**src/rtl/pll_phase_stepper_if.sv**
```systemverilog
// Command handshake and PLL dynamic phase-shift signals for pll_phase_stepper.
// slave is the stepper side; master is the CPU/PLL side.
interface pll_phase_stepper_if;
   logic cmd_valid;
   logic cmd_dir;
   logic cmd_ready;
   logic phasestep;
   logic phaseupdown;
   logic phasedone;

   modport slave (
      input  cmd_valid,
      input  cmd_dir,
      input  phasedone,
      output cmd_ready,
      output phasestep,
      output phaseupdown
   );

   modport master (
      output cmd_valid,
      output cmd_dir,
      output phasedone,
      input  cmd_ready,
      input  phasestep,
      input  phaseupdown
   );
endinterface

```
**src/rtl/pll_phase_stepper.sv**
```systemverilog
// Drives the PLL dynamic phase-shift port from auto (phase detector) and manual (CPU) requests,
// tracking the absolute phase position modulo one clock period.
module pll_phase_stepper #(
   parameter int unsigned STEPS   = 40,
   parameter int unsigned POS_W   = 6,
   parameter int unsigned HOLD    = 2,
   parameter int unsigned TIMEOUT = 255
) (
   input  logic                 clk,
   input  logic                 reset,
   input  logic                 enable,
   input  logic                 shift,
   input  logic                 clr_flags,
   pll_phase_stepper_if.slave   bus,
   output logic [POS_W-1:0]     position,
   output logic                 busy,
   output logic                 overrun,
   output logic                 timeout_err
);

   typedef enum logic [1:0] {StIdle, StStep, StWaitLo, StWaitHi} state_e;

   localparam int unsigned      HoldW    = (HOLD > 1) ? $clog2(HOLD) : 1;
   localparam logic [HoldW-1:0] HoldLast = HoldW'(HOLD - 1);
   localparam logic [7:0]       TmoLast  = 8'(TIMEOUT - 1);
   localparam logic [POS_W-1:0] PosLast  = POS_W'(STEPS - 1);

   state_e           state_q;
   logic             pd_meta_q;
   logic             pd_sync_q;
   logic             auto_pend_q;
   logic             man_pend_q;
   logic             man_dir_q;
   logic             phasestep_q;
   logic             phaseupdown_q;
   logic [HoldW-1:0] hold_cnt_q;
   logic [7:0]       tmo_cnt_q;
   logic [POS_W-1:0] position_q;
   logic             overrun_q;
   logic             timeout_q;

   logic in_idle;
   logic take_man;
   logic take_auto;
   logic auto_req;
   logic man_accept;
   logic drop;
   logic tmo_hit;
   logic timeout_set;

   always_comb begin
      in_idle     = (state_q == StIdle);
      take_man    = in_idle && man_pend_q;
      take_auto   = in_idle && !man_pend_q && auto_pend_q;
      auto_req    = shift && enable;
      man_accept  = bus.cmd_valid && in_idle && !man_pend_q;
      // A new auto request only collides if the pending one is not leaving this cycle.
      drop        = auto_req && auto_pend_q && !take_auto;
      tmo_hit     = (tmo_cnt_q == TmoLast);
      timeout_set = tmo_hit && (((state_q == StWaitLo) && pd_sync_q) ||
                                ((state_q == StWaitHi) && !pd_sync_q));
   end

   // phasedone is asynchronous to clk; idle level of the PLL is high.
   always_ff @(posedge clk or posedge reset) begin
      if (reset) begin
         pd_meta_q <= 1'b1;
         pd_sync_q <= 1'b1;
      end else begin
         pd_meta_q <= bus.phasedone;
         pd_sync_q <= pd_meta_q;
      end
   end

   always_ff @(posedge clk or posedge reset) begin
      if (reset) begin
         auto_pend_q <= 1'b0;
         man_pend_q  <= 1'b0;
         man_dir_q   <= 1'b0;
         overrun_q   <= 1'b0;
         timeout_q   <= 1'b0;
      end else begin
         if (auto_req) begin
            auto_pend_q <= 1'b1;
         end else if (take_auto) begin
            auto_pend_q <= 1'b0;
         end
         if (man_accept) begin
            man_pend_q <= 1'b1;
            man_dir_q  <= bus.cmd_dir;
         end else if (take_man) begin
            man_pend_q <= 1'b0;
         end
         if (drop) begin
            overrun_q <= 1'b1;
         end else if (clr_flags) begin
            overrun_q <= 1'b0;
         end
         if (timeout_set) begin
            timeout_q <= 1'b1;
         end else if (clr_flags) begin
            timeout_q <= 1'b0;
         end
      end
   end

   always_ff @(posedge clk or posedge reset) begin
      if (reset) begin
         state_q       <= StIdle;
         phasestep_q   <= 1'b0;
         phaseupdown_q <= 1'b0;
         hold_cnt_q    <= '0;
         tmo_cnt_q     <= '0;
         position_q    <= '0;
      end else begin
         case (state_q)
            StIdle: begin
               if (man_pend_q || auto_pend_q) begin
                  phaseupdown_q <= man_pend_q ? man_dir_q : 1'b1;
                  phasestep_q   <= 1'b1;
                  hold_cnt_q    <= '0;
                  state_q       <= StStep;
               end
            end
            StStep: begin
               if (hold_cnt_q == HoldLast) begin
                  phasestep_q <= 1'b0;
                  tmo_cnt_q   <= '0;
                  state_q     <= StWaitLo;
               end else begin
                  hold_cnt_q <= hold_cnt_q + 1'b1;
               end
            end
            StWaitLo: begin
               if (!pd_sync_q) begin
                  tmo_cnt_q <= '0;
                  state_q   <= StWaitHi;
               end else if (tmo_hit) begin
                  state_q <= StIdle;
               end else begin
                  tmo_cnt_q <= tmo_cnt_q + 1'b1;
               end
            end
            StWaitHi: begin
               if (pd_sync_q) begin
                  if (phaseupdown_q) begin
                     position_q <= (position_q == PosLast) ? '0 : position_q + POS_W'(1);
                  end else begin
                     position_q <= (position_q == '0) ? PosLast : position_q - POS_W'(1);
                  end
                  state_q <= StIdle;
               end else if (tmo_hit) begin
                  state_q <= StIdle;
               end else begin
                  tmo_cnt_q <= tmo_cnt_q + 1'b1;
               end
            end
            default: state_q <= StIdle;
         endcase
      end
   end

   assign bus.phasestep   = phasestep_q;
   assign bus.phaseupdown = phaseupdown_q;
   assign bus.cmd_ready   = in_idle && !man_pend_q;
   assign position        = position_q;
   assign busy            = !in_idle;
   assign overrun         = overrun_q;
   assign timeout_err     = timeout_q;

endmodule

```
**src/flat_wrapper.sv**
```systemverilog
// flat-port wrapper written by rule: the top's interface ports become plain ports
module pll_phase_stepper_flat 
#(
   parameter int unsigned STEPS   = 40,
   parameter int unsigned POS_W   = 6,
   parameter int unsigned HOLD    = 2,
   parameter int unsigned TIMEOUT = 255
)
  (clk, reset, enable, shift, clr_flags, position, busy, overrun, timeout_err, bus_cmd_valid, bus_cmd_dir, bus_phasedone, bus_cmd_ready, bus_phasestep, bus_phaseupdown);
  pll_phase_stepper_if bus_i ();
  input  logic clk;
  input  logic reset;
  input  logic enable;
  input  logic shift;
  input  logic clr_flags;
  output logic [POS_W-1:0] position;
  output logic busy;
  output logic overrun;
  output logic timeout_err;
  input wire logic [$bits(bus_i.cmd_valid)-1:0] bus_cmd_valid;
  input wire logic [$bits(bus_i.cmd_dir)-1:0] bus_cmd_dir;
  input wire logic [$bits(bus_i.phasedone)-1:0] bus_phasedone;
  output wire logic [$bits(bus_i.cmd_ready)-1:0] bus_cmd_ready;
  output wire logic [$bits(bus_i.phasestep)-1:0] bus_phasestep;
  output wire logic [$bits(bus_i.phaseupdown)-1:0] bus_phaseupdown;
  assign bus_i.cmd_valid = bus_cmd_valid;
  assign bus_i.cmd_dir = bus_cmd_dir;
  assign bus_i.phasedone = bus_phasedone;
  assign bus_cmd_ready = bus_i.cmd_ready;
  assign bus_phasestep = bus_i.phasestep;
  assign bus_phaseupdown = bus_i.phaseupdown;
  pll_phase_stepper #(.STEPS(STEPS), .POS_W(POS_W), .HOLD(HOLD), .TIMEOUT(TIMEOUT)) u_core (.clk(clk), .reset(reset), .enable(enable), .shift(shift), .clr_flags(clr_flags), .bus(bus_i), .position(position), .busy(busy), .overrun(overrun), .timeout_err(timeout_err));
endmodule
```
**config.mk**
```make
export PLATFORM = asap7
export DESIGN_NAME = pll_phase_stepper_flat
export DESIGN_NICKNAME = d
export VERILOG_FILES = /design/src/rtl/pll_phase_stepper_if.sv /design/src/rtl/pll_phase_stepper.sv /design/src/flat_wrapper.sv
export SDC_FILE = /design/constraint.sdc
export NUM_CORES = 1
export LEC_CHECK = 0
export ABC_AREA = 1
export ABC_CLOCK_PERIOD_IN_PS = 410
export BUFFER_PORTS_ARGS = -buffer_cell BUFx4_ASAP7_75t_R
export CAP_MARGIN = 40
export CORE_ASPECT_RATIO = 0.6
export CORE_MARGIN = 1.2
export CORE_UTILIZATION = 45
export CORNER = WC
export CTS_BUF_LIST = BUFx4_ASAP7_75t_R BUFx8_ASAP7_75t_R
export DETAILED_ROUTE_END_ITERATION = 16
export GPL_TIMING_DRIVEN = 0
export HOLD_SLACK_MARGIN = 12.0
export MAX_ROUTING_LAYER = M5
export PLACE_DENSITY_LB_ADDON = 0.25
export SLEW_MARGIN = 10
export SYNTH_ARGS = -nofsm -noshare
export SYNTH_HDL_FRONTEND = slang
export SYNTH_SLANG_ARGS = --single-unit
```
**constraint.sdc**
```tcl
# times in ps, capacitances in fF
create_clock -name clk -period 410 [get_ports clk]
set_input_delay 82 -clock clk [delete_from_list [all_inputs] [get_ports clk]]
set_output_delay 82 -clock clk [all_outputs]
set_load 3 [all_outputs]
```
**asap7_excerpts/config.mk**
```make
# From asap7/config.mk (excerpt)
# A value set with ?= is a default, which the design's own settings replace.
export DONT_USE_CELLS          = *x1p*_ASAP7* *xp*_ASAP7*
export DONT_USE_CELLS          += SDF* ICG*
export PLACE_DENSITY ?= 0.60
export MIN_ROUTING_LAYER       ?= M2
export MIN_CLK_ROUTING_LAYER   ?= M4
export MAX_ROUTING_LAYER       ?= M7
```
**asap7_excerpts/tech.lef**
```lef
# From asap7/lef/asap7_tech_1x_201209.lef (excerpt)
LAYER M1
  TYPE ROUTING ;
  DIRECTION VERTICAL ;
  PITCH 0.036 ;
  WIDTH 0.018 ;
END M1
LAYER M2
  TYPE ROUTING ;
  DIRECTION HORIZONTAL ;
  WIDTH 0.018 ;
  PITCH 0.045 0.036 ;
END M2
LAYER M3
  TYPE ROUTING ;
  DIRECTION VERTICAL ;
  PITCH 0.036 ;
  WIDTH 0.018 ;
END M3
LAYER M4
  TYPE ROUTING ;
  DIRECTION HORIZONTAL ;
  PITCH 0.048 ;
  WIDTH 0.024 ;
END M4
LAYER M5
  TYPE ROUTING ;
  DIRECTION VERTICAL ;
  PITCH 0.048 ;
  WIDTH 0.024 ;
END M5
LAYER M6
  TYPE ROUTING ;
  DIRECTION HORIZONTAL ;
  PITCH 0.064 ;
  WIDTH 0.032 ;
END M6
LAYER M7
  TYPE ROUTING ;
  DIRECTION VERTICAL ;
  PITCH 0.064 ;
  WIDTH 0.032 ;
  TYPE ROUTING ;
  DIRECTION VERTICAL ;
END M7
# From asap7/lef/asap7sc7p5t_28_R_1x_220121a.lef (excerpt)
SITE asap7sc7p5t
  CLASS CORE ;
  SIZE 0.054 BY 0.270 ;
END asap7sc7p5t
```
**asap7_excerpts/setRC.tcl**
```tcl
# From asap7/setRC.tcl (excerpt)
# kohm/um and fF/um, for estimates until the routed wires are extracted.
set_layer_rc -layer M2 -resistance 4.62311E-02 -capacitance 1.84542E-01
set_layer_rc -layer M3 -resistance 3.63251E-02 -capacitance 1.53955E-01
set_layer_rc -layer M4 -resistance 2.03083E-02 -capacitance 1.89434E-01
set_layer_rc -layer M5 -resistance 1.93005E-02 -capacitance 1.71593E-01
set_layer_rc -layer M6 -resistance 1.18619E-02 -capacitance 1.76146E-01
set_layer_rc -layer M7 -resistance 1.25311E-02 -capacitance 1.47030E-01
set_wire_rc -signal -resistance 3.23151E-02 -capacitance 1.73323E-01
set_wire_rc -clock -resistance 5.13971E-02 -capacitance 1.44549E-01
```
**asap7_excerpts/cells.lib**
```liberty
/* An excerpt, not the whole library; the values are those that the flow read. Cells: for some kinds
   of gate, the type with the most total area after synthesis of the first run. It also covers part
   of the worst setup path after synthesis of the first run. Some of that path's arcs have their
   delay table, with only the index points near the path's slews and loads. Further tables are
   examples, with their first few index points only. Units and nominal conditions, the same in each
   file, are given once. Everything else is left out. */
/* asap7/lib/NLDM/asap7sc7p5t_AO_RVT_SS_nldm_211120.lib.gz */
library (asap7sc7p5t_AO_RVT_SS_nldm_211120) {
  delay_model : table_lookup;
  capacitive_load_unit (1,ff);
  leakage_power_unit : "1pW";
  time_unit : "1ps";
  voltage_unit : "1V";
  nom_temperature : 100;
  nom_voltage : 0.63;
  operating_conditions (PVT_0P63V_100C) {
    process : 1;
    temperature : 100;
    voltage : 0.63;
  }
  power_lut_template (power_template_7x7_x1) {
    variable_1 : input_transition_time;
    variable_2 : total_output_net_capacitance;
  }
  cell (AOI21x1_ASAP7_75t_R) {
    area : 0.11664;
    leakage_power () {
      value : 1808.77;
    }
    pin (Y) {
      direction : output;
      function : "(!A1 * !B) + (!A2 * !B)";
      internal_power () {
        related_pin : "B";
        when : "(!A1 * !A2)";
        rise_power (power_template_7x7_x1) {
          index_1 ("5, 10, 20");
          index_2 ("0.36, 0.72");
          values ( \
            "0.200652, 0.203109", \
            "0.197194, 0.198497", \
            "0.193203, 0.194486" \
          );
        }
      }
    }
    pin (A1) {
      direction : input;
      capacitance : 1.02945;
    }
    pin (A2) {
      direction : input;
      capacitance : 0.885352;
    }
    pin (B) {
      direction : input;
      capacitance : 1.06635;
    }
  }
}
/* asap7/lib/NLDM/asap7sc7p5t_INVBUF_RVT_SS_nldm_220122.lib.gz */
library (asap7sc7p5t_INVBUF_RVT_SS_nldm_211120) {
  lu_table_template (delay_template_7x7_x1) {
    variable_1 : input_net_transition;
    variable_2 : total_output_net_capacitance;
  }
  cell (BUFx12f_ASAP7_75t_R) {
    area : 0.26244;
    pin (Y) {
      direction : output;
      function : "A";
      timing () {
        related_pin : "A";
        timing_sense : positive_unate;
        timing_type : combinational;
        cell_fall (delay_template_7x7_x1) {
          index_1 ("40, 80");
          index_2 ("5.76, 11.52");
          values ( \
            "35.9052, 39.4659", \
            "45.8674, 49.6192" \
          );
        }
      }
    }
    pin (A) {
      direction : input;
      capacitance : 2.17579;
    }
  }
  cell (INVx4_ASAP7_75t_R) {
    area : 0.08748;
    pin (Y) {
      direction : output;
      function : "!A";
      timing () {
        related_pin : "A";
        timing_sense : negative_unate;
        timing_type : combinational;
        cell_rise (delay_template_7x7_x1) {
          index_1 ("10, 20");
          index_2 ("2.88, 5.76, 11.52");
          values ( \
            "11.1185, 15.8046, 25.1258", \
            "14.5135, 19.4828, 28.7898" \
          );
        }
      }
    }
    pin (A) {
      direction : input;
      capacitance : 2.17094;
    }
  }
}
/* asap7/lib/NLDM/asap7sc7p5t_OA_RVT_SS_nldm_211120.lib.gz */
library (asap7sc7p5t_OA_RVT_SS_nldm_211120) {
  cell (OAI21x1_ASAP7_75t_R) {
    area : 0.11664;
    leakage_power () {
      value : 1909.21;
    }
    pin (Y) {
      direction : output;
      function : "(!A1 * !A2) + (!B)";
    }
    pin (A1) {
      direction : input;
      capacitance : 1.02824;
    }
    pin (A2) {
      direction : input;
      capacitance : 0.874367;
    }
    pin (B) {
      direction : input;
      capacitance : 1.16756;
    }
  }
}
/* asap7/lib/NLDM/asap7sc7p5t_SEQ_RVT_SS_nldm_220123.lib */
library (asap7sc7p5t_SEQ_RVT_SS_nldm_220123) {
  lu_table_template (delay_template_7x7) {
    variable_1 : input_net_transition;
    variable_2 : total_output_net_capacitance;
  }
  power_lut_template (passive_power_template_7x1) {
    variable_1 : input_transition_time;
  }
  cell (DFFASRHQNx1_ASAP7_75t_R) {
    area : 0.37908;
    leakage_power () {
      value : 4004.39;
    }
    pin (QN) {
      direction : output;
      function : "IQN";
      timing () {
        related_pin : "CLK";
        timing_sense : non_unate;
        timing_type : rising_edge;
        cell_fall (delay_template_7x7) {
          index_1 ("5, 10");
          index_2 ("0.72, 1.44, 2.88");
          values ( \
            "80.3453, 89.6984, 103.894", \
            "82.1774, 91.5516, 105.75" \
          );
        }
      }
    }
    pin (CLK) {
      direction : input;
      capacitance : 0.433982;
      internal_power () {
        when : "(!D * !RESETN * !SETN * !QN)";
        rise_power (passive_power_template_7x1) {
          index_1 ("5, 10");
          values ( \
            "0.212268, 0.210696" \
          );
        }
      }
    }
    pin (D) {
      direction : input;
      capacitance : 0.527811;
    }
    pin (RESETN) {
      direction : input;
      capacitance : 0.704025;
    }
    pin (SETN) {
      direction : input;
      capacitance : 1.02641;
    }
    ff (IQN,IQNN) {
      clear : "!SETN";
      clocked_on : "CLK";
      next_state : "!D";
      preset : "!RESETN";
    }
  }
}
/* asap7/lib/NLDM/asap7sc7p5t_SIMPLE_RVT_SS_nldm_211120.lib.gz */
library (asap7sc7p5t_SIMPLE_RVT_SS_nldm_211120) {
  lu_table_template (delay_template_7x7_x1) {
    variable_1 : input_net_transition;
    variable_2 : total_output_net_capacitance;
  }
  cell (AND3x2_ASAP7_75t_R) {
    area : 0.10206;
    pin (Y) {
      direction : output;
      function : "(A * B * C)";
      timing () {
        related_pin : "A";
        timing_sense : positive_unate;
        timing_type : combinational;
        cell_rise (delay_template_7x7_x1) {
          index_1 ("20, 40");
          index_2 ("1.44, 2.88, 5.76");
          values ( \
            "43.343, 49.9639, 61.0295", \
            "49.6849, 56.2925, 67.3672" \
          );
        }
      }
    }
    pin (A) {
      direction : input;
      capacitance : 0.548068;
    }
    pin (B) {
      direction : input;
      capacitance : 0.509482;
    }
    pin (C) {
      direction : input;
      capacitance : 0.542222;
    }
  }
  cell (NAND2x1_ASAP7_75t_R) {
    area : 0.08748;
    leakage_power () {
      value : 1019.9;
    }
    pin (Y) {
      direction : output;
      function : "(!A) + (!B)";
    }
    pin (A) {
      direction : input;
      capacitance : 0.924899;
    }
    pin (B) {
      direction : input;
      capacitance : 0.924444;
    }
  }
}
```
The excerpt's cells in the synthesized netlist of the first run

Instances and area:

| library cell     | number | total area (um^2) |
|---|---|---|
| DFFASRHQNx1      | 26     | 9.856 |
| AOI21x1          | 17     | 1.983 |
| OAI21x1          | 17     | 1.983 |
| NAND2x1          | 16     | 1.400 |
| BUFx12f          | 2      | 0.525 |
| INVx4            | 2      | 0.175 |
| AND3x2           | 1      | 0.102 |
| other types (19) | 97     | 8.004 |
| all cells        | 178    | 24.028 |

Cell delays on the worst setup path before layout of the first run

OpenSTA, ideal clock, no wires.

Path kind: register -> register
Launch clock arrival: 0.0 ps

Arc by arc:

| library cell | timing arc | edges        | input transition (ps) | fanout | load (fF) | arc delay (ps) | output arrival (ps) |
|---|---|---|---|---|---|---|---|
| DFFASRHQNx1  | CLK to QN  | rise to fall | 0.0                   | 1      | 2.17      | 95.1           | 95.1 |
| BUFx12f      | A to Y     | fall to fall | 52.6                  | 7      | 7.32      | 40.0           | 135.1 |
| INVx4        | A to Y     | fall to rise | 15.6                  | 1      | 1.91      | 11.4           | 146.5 |
| NAND2x2      | B to Y     | rise to fall | 11.7                  | 5      | 3.90      | 17.0           | 163.6 |
| OAI21x1      | A2 to Y    | fall to rise | 23.4                  | 5      | 7.34      | 62.0           | 225.5 |
| INVx4        | A to Y     | rise to fall | 117.6                 | 7      | 6.35      | 38.0           | 263.5 |
| OAI21x1      | A2 to Y    | fall to rise | 41.9                  | 1      | 0.55      | 22.0           | 285.5 |
| AND3x2       | A to Y     | rise to rise | 26.6                  | 1      | 0.53      | 41.2           | 326.8 |

Arrival: 326.8 ps
Data required time: 374.8 ps
Setup slack: 48.1 ps

==> summary.txt, run 1 <==
Floorplan
  – Die Ht: 8.06 microns
  – Io pins: 20
  – Initial Util: 47.6%
  – Die Width: 11.8 microns
  – Full die area: 95.4 sq um
  – Core footprint: 50.4 sq um
  – FP Rows: 20

Pwr
  – VDD IR-drop max: 0.00496 V
  – Leak: 290 nW
  – Pwr dens: 11800 nW/um^2

Route
  – Final wirelength: 379 microns
  – Antenna Nets Post-Route: 0
  – Max layer used: M5
  – M2 WL: 186 microns
  – Residual DRC count: 0
  – Drt pass-1 iters: 2
  – Via count: 1573
  – Vias/cell: 5.74
  – WL M4: 30 microns
  – M3 routed WL: 156 microns
  – Iteration-0 DRC Markers: 56
  – Average wire per standard cell: 1.38 microns

STA
  – Fin. Hold Viols: 0
  – Slew HR: 68.8%
  – Fin crit period: 401 ps
  – Final Skew: 4.40 ps
  – Final setup violation count: 0
  – RSZ-0062 raised after global routing: no
  – Final period util: 97.8%
  – Pins Over Slew Limit: 0
  – Post-route setup TNS: 0 ps
  – Worst Tran Pin Value: 99.7 ps
  – Fmax: 2490 MHz

Global route
  – Largest net degree at the start of global routing: 17
  – First-pass GRT wire length: 681 microns
  – Total GRT Usage: 7.02%
  – Vias in the first global route: 1472
  – GR Overflow Total: 0

Clocking
  – Clock latency on the worst-skew pair: 78 ps
  – Num CTS Buffers: 3
  – Clock transition at path regs: 42 ps
  – CTS tree: built
  – H-tree depth: 1
  – Clk sink count: 26
  – Clk buf depth: 2
  – Root Buffer: BUFx4

Setup path
  – WP data required: 463 ps
  – Most common cell type on the critical path: OR3x1
  – CP Buf/Inv Count: 3
  – Slowest stage cell, crit path: DFFASRHQNx1
  – CP Max Fanout: 9
  – CP endpoint kind: flop
  – Crit-path max cell delay: 100 ps
  – Setup crit start kind: flop
  – Family with the most delay on the worst path: buffers and inverters
  – Crit Path Category: reg -> reg
  – Cell breakdown of the critical path: BUFx12, BUFx6f, OR3x1, BUFx2, OR3x1, XOR2x2
  – Crit path DAT: 454 ps
  – FF-to-FF setup slack: 9 ps

Final layout
  – Most common cell after layout, fill and taps aside: INVx1
  – Nets: 243
  – Top reg by flops: u_core.tmo_cnt_q
  – Post-route design area: 29.5 sq um
  – Share of cells above drive strength 1: 29.1%
  – Antenna cells: 0
  – Synth-to-Final Area Change: 22.7%
  – Most frequent cells in the layout: 27 x INVx1, 26 x DFFASRHQNx1, 26 x TIEHIx1
  – Max FFs per register: 8

Placed design
  – DP HPWL: 306 microns
  – # port buffers: 19
  – Placed inst area: 28.5 sq um
  – Gp weighted congestion: 0.595

Logic synthesis
  – Netlist cell types: 26
  – Post-synth ARST share: 100%
  – FF+latch count, synth: 26
  – Cell count after synthesis: 178
  – Yosys warnings: 1
  – Syn Std Cell Area: 24.0 sq um
  – Top FF cell, synth: DFFASRHQNx1
  – Avg Inst Size Synth: 0.135 sq um
  – Register area share after synthesis: 41.0%

Status
  – Status: complete, no violations

Job
  – Max Cap Violations: 0

Worst hold path
  – HP Class: in -> reg
-- logic make-up (layout without fill, tap and decap cells) --
| logic type | after synthesis | count (layout) | share of synthesized area [%] |
|---|---|---|---|
| AO/OA/AOI/OAI | 49 | 49 | 22.9 |
| XOR/XNOR | 5 | 5 | 3.34 |
| buffers and inverters | 41 | 72 | 10.8 |
| flip-flops | 26 | 26 | 41.0 |
| other | 1 | 26 | 0.182 |
| AND/OR/NAND/NOR | 56 | 56 | 21.8 |
-- worst paths after layout --
check | depth (start not counted) | startpoint | to
worst max-delay path | 6 | u_core.state_q[0]$_DFFE_PP0P_ | u_core.position[1]$_DFFE_PP0P_
worst min-delay path | 2 | clr_flags | u_core.timeout_err$_DFFE_PP0P_
worst max register to register | 6 | u_core.state_q[0]$_DFFE_PP0P_ | u_core.position[1]$_DFFE_PP0P_
worst min register to register | 1 | u_core.pd_meta_q$_DFF_PP1_ | u_core.pd_sync_q$_DFF_PP1_
max in group asynchronous | 3 | reset | u_core.pd_sync_q$_DFF_PP1_
min in group asynchronous | 2 | reset | u_core.overrun$_DFFE_PP0P_
-- Yosys cell counts, drive strengths merged, types with 3 or more instances --
master      n  area [sq um]
INV        32          1.53
AO21        9         0.787
OR3         5         0.437
AND2       10         0.875
BUF         9          1.06
OAI21      17          1.98
DFFASRHQN  26          9.86
NOR2       14          1.22
AND3        5         0.452
XOR2        5         0.802
OA21        3         0.306
NAND2      20          1.98
AOI21      17          1.98
-- worst register-to-register path, delay by kind of cell (launching register included) --
family,cells,stage delay (ps)
AND/OR/NAND/NOR,2,97
flip-flops,1,100
buffers and inverters,3,129
XOR/XNOR,1,51
-- through the flow --
stage,setup WS [ps],power [mW],utilization (%),hold slack [ps],std cells
detailed placement,27.2,0.309,56.4,69.6,263
floorplan,48.1,0.270,-,63.1,203
global placement,28.9,0.307,56.0,67.6,262
finish,9.11,0.348,58.4,16.5,274
global route,0.684,0.365,58.4,12.3,274
CTS,4.78,0.342,57.8,14.6,271
-- area by class of cell --
| class | count | area [sq um] |
|---|---|---|
| fill | 290 | 21.0 |
| clock buffer | 3 | 0.306 |
| buffer | 9 | 1.01 |
| multi-input combinational | 110 | 11.5 |
| tap | 40 | 1.17 |
| timing repair buffer | 27 | 2.86 |
| inverter | 32 | 1.55 |
| sequential | 26 | 9.86 |
| clock inverter | 1 | 0.0729 |
| tie | 26 | 1.14 |
-- timing repair --
action	CTS	global route
pin swaps	1	1
setup buffers	3	3
endpoints found under the setup margin	1	4
hold endpoints to repair	1	0
hold buffers	1	0
resized for setup	2	1
-- where the power goes --
part | switching, mW | leakage (nW) | internal (mW)
clock | 0.0180 | 6.01 | 0.0112
combinational | 0.124 | 225 | 0.104
sequential | 0.0123 | 58.5 | 0.0783
total | 0.154 | 290 | 0.193
-- routing by layer --
| metal | global-route usage (%) | vias to the layer above |
|---|---|---|
| M1 | - | 643 |
| M4 | 2.38 | 10 |
| M2 | 14.4 | 858 |
| M6 | - | 0 |
| M7 | - | - |
| M5 | 0.608 | 0 |
| M3 | 9.17 | 62 |
(Power assumes the default switching activity.)
==> run 2, diff against run 1 <==
ABC_CLOCK_PERIOD_IN_PS = 435   (was 410)
clock period = 435 ps   (was 410 ps; I/O delays follow)
==> run 2 against run 1 <==
Non-clock buffer count decreased by 5. Highest routed layer unchanged. Total power decreased by 8.8%. Hold slack improved by 4.8 ps. Design area decreased by 1.6%. Register-to-register slack improved by 39 ps. Critical endpoint is now bus_cmd_ready. Critical path type is now reg -> out. First-iteration DRC count decreased by 11%. Sequential cell count unchanged. Combinational power decreased by 11%.
==> summary.txt, run 2 (synthesized netlist as in run 1, its figures left out) <==
Status
  – Status: complete, no violations

Floorplan
  – FP Rows: 20
  – Full die area: 95.4 sq um
  – Die Width: 11.8 microns
  – Initial Util: 47.6%
  – Io pins: 20
  – Die Ht: 8.06 microns
  – Core footprint: 50.4 sq um

Global route
  – GR Overflow Total: 0
  – Largest net degree at the start of global routing: 17
  – GR M2 Demand/Resource: 14.2%
  – M3 Use GR: 8.91%
  – GR peak layer: M2
  – GR Util M4: 2.30%
  – Total GRT Usage: 6.87%
  – Vias in the first global route: 1462
  – First-pass GRT wire length: 668 microns

Clocking
  – Num CTS Buffers: 3
  – Clock latency on the worst-skew pair: 79 ps
  – Post-cts resize count: 0
  – CTS tree: built
  – Clock transition at path regs: 42 ps
  – Root Buffer: BUFx4
  – H-tree depth: 1
  – Clk sink count: 26
  – Clk buf depth: 2

Setup path
  – Cell breakdown of the critical path: BUFx12f, NAND2x2, NOR2x1, BUFx4
  – Crit Path Category: reg -> out
  – Setup crit start kind: flop
  – Crit-path max cell delay: 111 ps
  – Slowest stage cell, crit path: DFFASRHQNx1
  – CP endpoint kind: output port
  – FF-to-FF setup slack: 48 ps
  – Crit path DAT: 338 ps
  – Setup crit start: u_core.state_q[0]$_DFFE_PP0P_
  – WP data required: 348 ps
  – CP Max Fanout: 7
  – FF-to-FF Start: u_core.state_q[0]$_DFFE_PP0P_

Placed design
  – Gp weighted congestion: 0.595
  – Placed instance count: 263
  – # port buffers: 19
  – DP HPWL: 306 microns

Pwr
  – Flop pwr share: 27.3%
  – Clock Power Share: 8.8%
  – Pwr dens: 10900 nW/um^2
  – P_sw: 144 uW
  – Cell-internal power: 173 uW
  – Leak: 282 nW
  – Comb pwr share: 64.0%
  – Switching share of power: 45.3%
  – VDD IR-drop max: 0.00462 V

Final layout
  – Antenna cells: 0
  – Synth-to-Final Area Change: 20.7%
  – Share of cells above drive strength 1: 27.5%
  – Finished Core Util: 57.5%
  – Most frequent cells in the layout: 27 x INVx1, 26 x DFFASRHQNx1, 26 x TIEHIx1
  – Top reg by flops: u_core.tmo_cnt_q
  – Nets: 238
  – Non-filler cells, final: 269
  – Most common cell after layout, fill and taps aside: INVx1
  – Register area: 9.86 sq um
  – Fill count: 292
  – Max FFs per register: 8
  – Area of the multi-input gates: 11.5 sq um

Route
  – Vias/cell: 5.78
  – Antenna Nets Post-Route: 0
  – Residual DRC count: 0
  – Drt pass-1 iters: 2
  – Via count: 1555
  – Average wire per standard cell: 1.39 microns
  – Iteration-0 DRC Markers: 50
  – Final wirelength: 374 microns

STA
  – Pins Over Slew Limit: 0
  – Final period util: 97.7%
  – Final setup violation count: 0
  – Fmax: 2350 MHz
  – Final Skew: 4.56 ps
  – Worst Tran Pin Value: 135 ps
  – Slew HR: 57.7%
  – Fin. Hold Viols: 0
  – Fin crit period: 425 ps

Worst hold path
  – Hold Crit Start: clr_flags
  – HP Class: in -> reg

Job
  – Max Cap Violations: 0
-- run 2: critical path: cells and delay by family (launching register included) --
| kind | cells | cell delay (ps) |
|---|---|---|
| buffers and inverters | 2 | 91 |
| flip-flops | 1 | 111 |
| AND/OR/NAND/NOR | 2 | 55 |
-- run 2: layout make-up --
class / instances / share of cell area [%]
Multi-Input combinational cell: 110 / 39.8
Sequential cell: 26 / 34.0
Timing Repair Buffer: 22 / 7.99
Inverter: 32 / 5.33
Tap cell: 40 / 4.02
Tie cell: 26 / 3.92
Buffer: 9 / 3.67
Clock buffer: 3 / 1.06
Clock inverter: 1 / 0.251
-- run 2: timing repair --
| action | in CTS | in global routing |
|---|---|---|
| hold buffers | 0 | 1 |
| endpoints found under the setup margin | 0 | 1 |
| endpoints found under the hold margin | 0 | 1 |
| setup buffers | 0 | 1 |
-- run 2: path summary, 6_finish.rpt --
| path | endpoint | depth (start not counted) |
|---|---|---|
| min reg2reg | u_core.pd_sync_q$_DFF_PP1_ | 1 |
| max | bus_cmd_ready | 4 |
| max reg2reg | u_core.tmo_cnt_q[4]$_DFFE_PP0P_ | 7 |
| min in group asynchronous | u_core.overrun$_DFFE_PP0P_ | 2 |
| min | u_core.timeout_err$_DFFE_PP0P_ | 2 |
| max in group asynchronous | u_core.pd_sync_q$_DFF_PP1_ | 3 |
-- run 2: power by group through the flow --
stage | Sequential (mW) | Clock, mW | Combinational, mW
2_1_floorplan | 0.0868 | 0 | 0.168
3_3_place_gp | 0.0880 | 0 | 0.201
3_5_place_dp | 0.0882 | 0 | 0.203
4_1_cts | 0.0866 | 0.0284 | 0.203
5_1_grt | 0.0877 | 0.0299 | 0.216
6_report | 0.0865 | 0.0278 | 0.203
-- run 2: metrics by stage --
| step | worst slack [ps] | cell area (sq um) | setup TNS, ps | total power, mW | hold WS, ps |
|---|---|---|---|---|---|
| 5_1_grt | -1.02 | 29.0 | -1.02 | 0.333 | 17.3 |
| 3_3_place_gp | 53.9 | 28.2 | 0 | 0.289 | 67.6 |
| 3_5_place_dp | 52.2 | 28.5 | 0 | 0.291 | 69.6 |
| 4_1_cts | 8.61 | 28.9 | 0 | 0.318 | 13.1 |
| 2_1_floorplan | 73.1 | 25.1 | 0 | 0.255 | 67.2 |
| 6_report | 10.0 | 29.0 | 0 | 0.317 | 21.3 |
-- run 2: routing by layer --
metal  vias to the layer above  wire [microns]
M1                         633               -
M2                         844             185
M3                          68             153
M4                          10              30
M5                           0               6
M6                           0               0
M7                           -               0
==> run 3, diff against run 2 <==
PLACE_DENSITY = 0.66   (was unset)
PLACE_DENSITY_LB_ADDON = unset   (was 0.25)
==> run 3 against run 2 <==
Wire length up 0.80%. Via count up 2.8%. Sequential share of layout area unchanged. Fmax up 1.4%. Design area unchanged.
==> summary.txt, run 3 (synthesized netlist as in run 1, its figures left out) <==
Route
  – M3 routed WL: 167 microns
  – Residual DRC count: 0
  – Average wire per standard cell: 1.40 microns
  – Iteration-0 DRC Markers: 20
  – Max layer used: M5
  – Via count: 1598
  – WL M4: 31 microns
  – Drt pass-1 iters: 2
  – M2 WL: 172 microns
  – Vias/cell: 5.94
  – Final wirelength: 377 microns
  – Antenna Nets Post-Route: 0

Setup path
  – R2r worst-path depth: 7
  – Reg2Reg Capture Point: u_core.tmo_cnt_q[4]$_DFFE_PP0P_
  – Crit path capture: bus_cmd_ready
  – Crit Path Category: reg -> out
  – Setup crit start kind: flop
  – CP Max Fanout: 7
  – CP endpoint kind: output port
  – FF-to-FF Start: u_core.state_q[0]$_DFFE_PP0P_
  – WP data required: 348 ps
  – FF-to-FF setup slack: 56 ps
  – Setup crit start: u_core.state_q[0]$_DFFE_PP0P_
  – Crit path DAT: 332 ps

Final layout
  – Synth-to-Final Area Change: 20.7%
  – Fill count: 270
  – Most common cell after layout, fill and taps aside: INVx1
  – Top reg by flops: u_core.tmo_cnt_q
  – Post-route design area: 29.0 sq um
  – Non-filler cells, final: 269
  – Most frequent cells in the layout: 27 x INVx1, 26 x DFFASRHQNx1, 26 x TIEHIx1
  – Share of cells above drive strength 1: 27.5%
  – Antenna cells: 0
  – Nets: 238
  – Max FFs per register: 8

Clocking
  – Root Buffer: BUFx4
  – H-tree depth: 1
  – Clk sink count: 26
  – Clk buf depth: 2
  – CTS tree: built
  – Num CTS Buffers: 3
  – Clock transition at path regs: 42 ps
  – Clock latency on the worst-skew pair: 79 ps

Pwr
  – VDD IR-drop max: 0.00422 V
  – Pwr dens: 11000 nW/um^2
  – Leak: 282 nW
  – Overall power: 318 uW

Worst hold path
  – HP Class: in -> reg

STA
  – Final setup violation count: 0
  – Final Skew: 4.93 ps
  – Final period util: 96.3%
  – RSZ-0062 raised after global routing: no
  – Worst Tran Pin Value: 130 ps
  – Slew HR: 59.4%
  – Fin crit period: 419 ps
  – Fin. Hold Viols: 0
  – Fmax: 2390 MHz
  – Pins Over Slew Limit: 0
  – Post-route setup TNS: 0 ps

Placed design
  – DP HPWL: 308 microns
  – # port buffers: 19
  – Placed inst area: 28.5 sq um
  – Placed instance count: 263
  – Gp weighted congestion: 0.610

Floorplan
  – Full die area: 95.4 sq um
  – Die Width: 11.8 microns
  – FP Rows: 20
  – Io pins: 20
  – Core footprint: 50.4 sq um
  – Die Ht: 8.06 microns
  – Initial Util: 47.6%

Global route
  – First-pass GRT wire length: 677 microns
  – Total GRT Usage: 6.93%
  – Largest net degree at the start of global routing: 17
  – Vias in the first global route: 1473
  – GR Overflow Total: 0

Job
  – Max Cap Violations: 0

Status
  – Status: complete, no violations
## run 3: final cells by class
| type | instances | area, sq um | area share (%) |
|---|---|---|---|
| Buffer | 9 | 1.06 | 3.67 |
| Clock buffer | 3 | 0.306 | 1.06 |
| Clock inverter | 1 | 0.0729 | 0.251 |
| Inverter | 32 | 1.55 | 5.33 |
| Multi-Input combinational cell | 110 | 11.5 | 39.8 |
| Sequential cell | 26 | 9.86 | 34.0 |
| Tap cell | 40 | 1.17 | 4.02 |
| Tie cell | 26 | 1.14 | 3.92 |
| Timing Repair Buffer | 22 | 2.32 | 7.99 |
## run 3: worst min path at each step
stage                                     startpoint                              to  slack (ps)  cells past startpoint
after CTS                              bus_phasedone      u_core.pd_meta_q$_DFF_PP1_          12                      1
after floorplan           u_core.pd_meta_q$_DFF_PP1_      u_core.pd_sync_q$_DFF_PP1_          67                      1
after detailed placement  u_core.pd_meta_q$_DFF_PP1_      u_core.pd_sync_q$_DFF_PP1_          70                      1
after global routing                       clr_flags  u_core.timeout_err$_DFFE_PP0P_          17                      2
after global placement    u_core.pd_meta_q$_DFF_PP1_      u_core.pd_sync_q$_DFF_PP1_          70                      1
final                                      clr_flags  u_core.timeout_err$_DFFE_PP0P_          20                      2
## run 3: power by group
part           internal (mW)  switching (mW)  total [mW]
Clock                 0.0106          0.0168      0.0274
Combinational         0.0887           0.115       0.204
Sequential            0.0738          0.0125      0.0864
## run 3: worst max-delay path, cell delays in order (launching register included)
cell         delay (ps)
DFFASRHQNx1         110
BUFx12f              40
NAND2x2              29
NOR2x1               25
BUFx4                49
## run 3: stage by stage
step	util, %	hold slack (ps)	worst slack [ps]
after floorplan	-	67.2	73.1
after global placement	56.0	69.8	55.9
after detailed placement	56.4	69.8	57.5
after CTS	57.2	12.4	4.79
after global routing	57.5	16.9	3.24
final	57.5	20.0	16.1
## run 3: layer usage
metal,vias up,global-route usage [%]
M7,-,-
M6,0,-
M5,0,0.608
M4,15,2.34
M3,70,9.14
M2,880,14.1
M1,633,-
## run 3: what timing repair did
action | in CTS | in global routing
endpoints found under the hold margin | 0 | 1
resized for setup | 0 | 0
hold buffers | 0 | 1
setup endpoints to repair | 0 | 1
setup buffers | 0 | 1
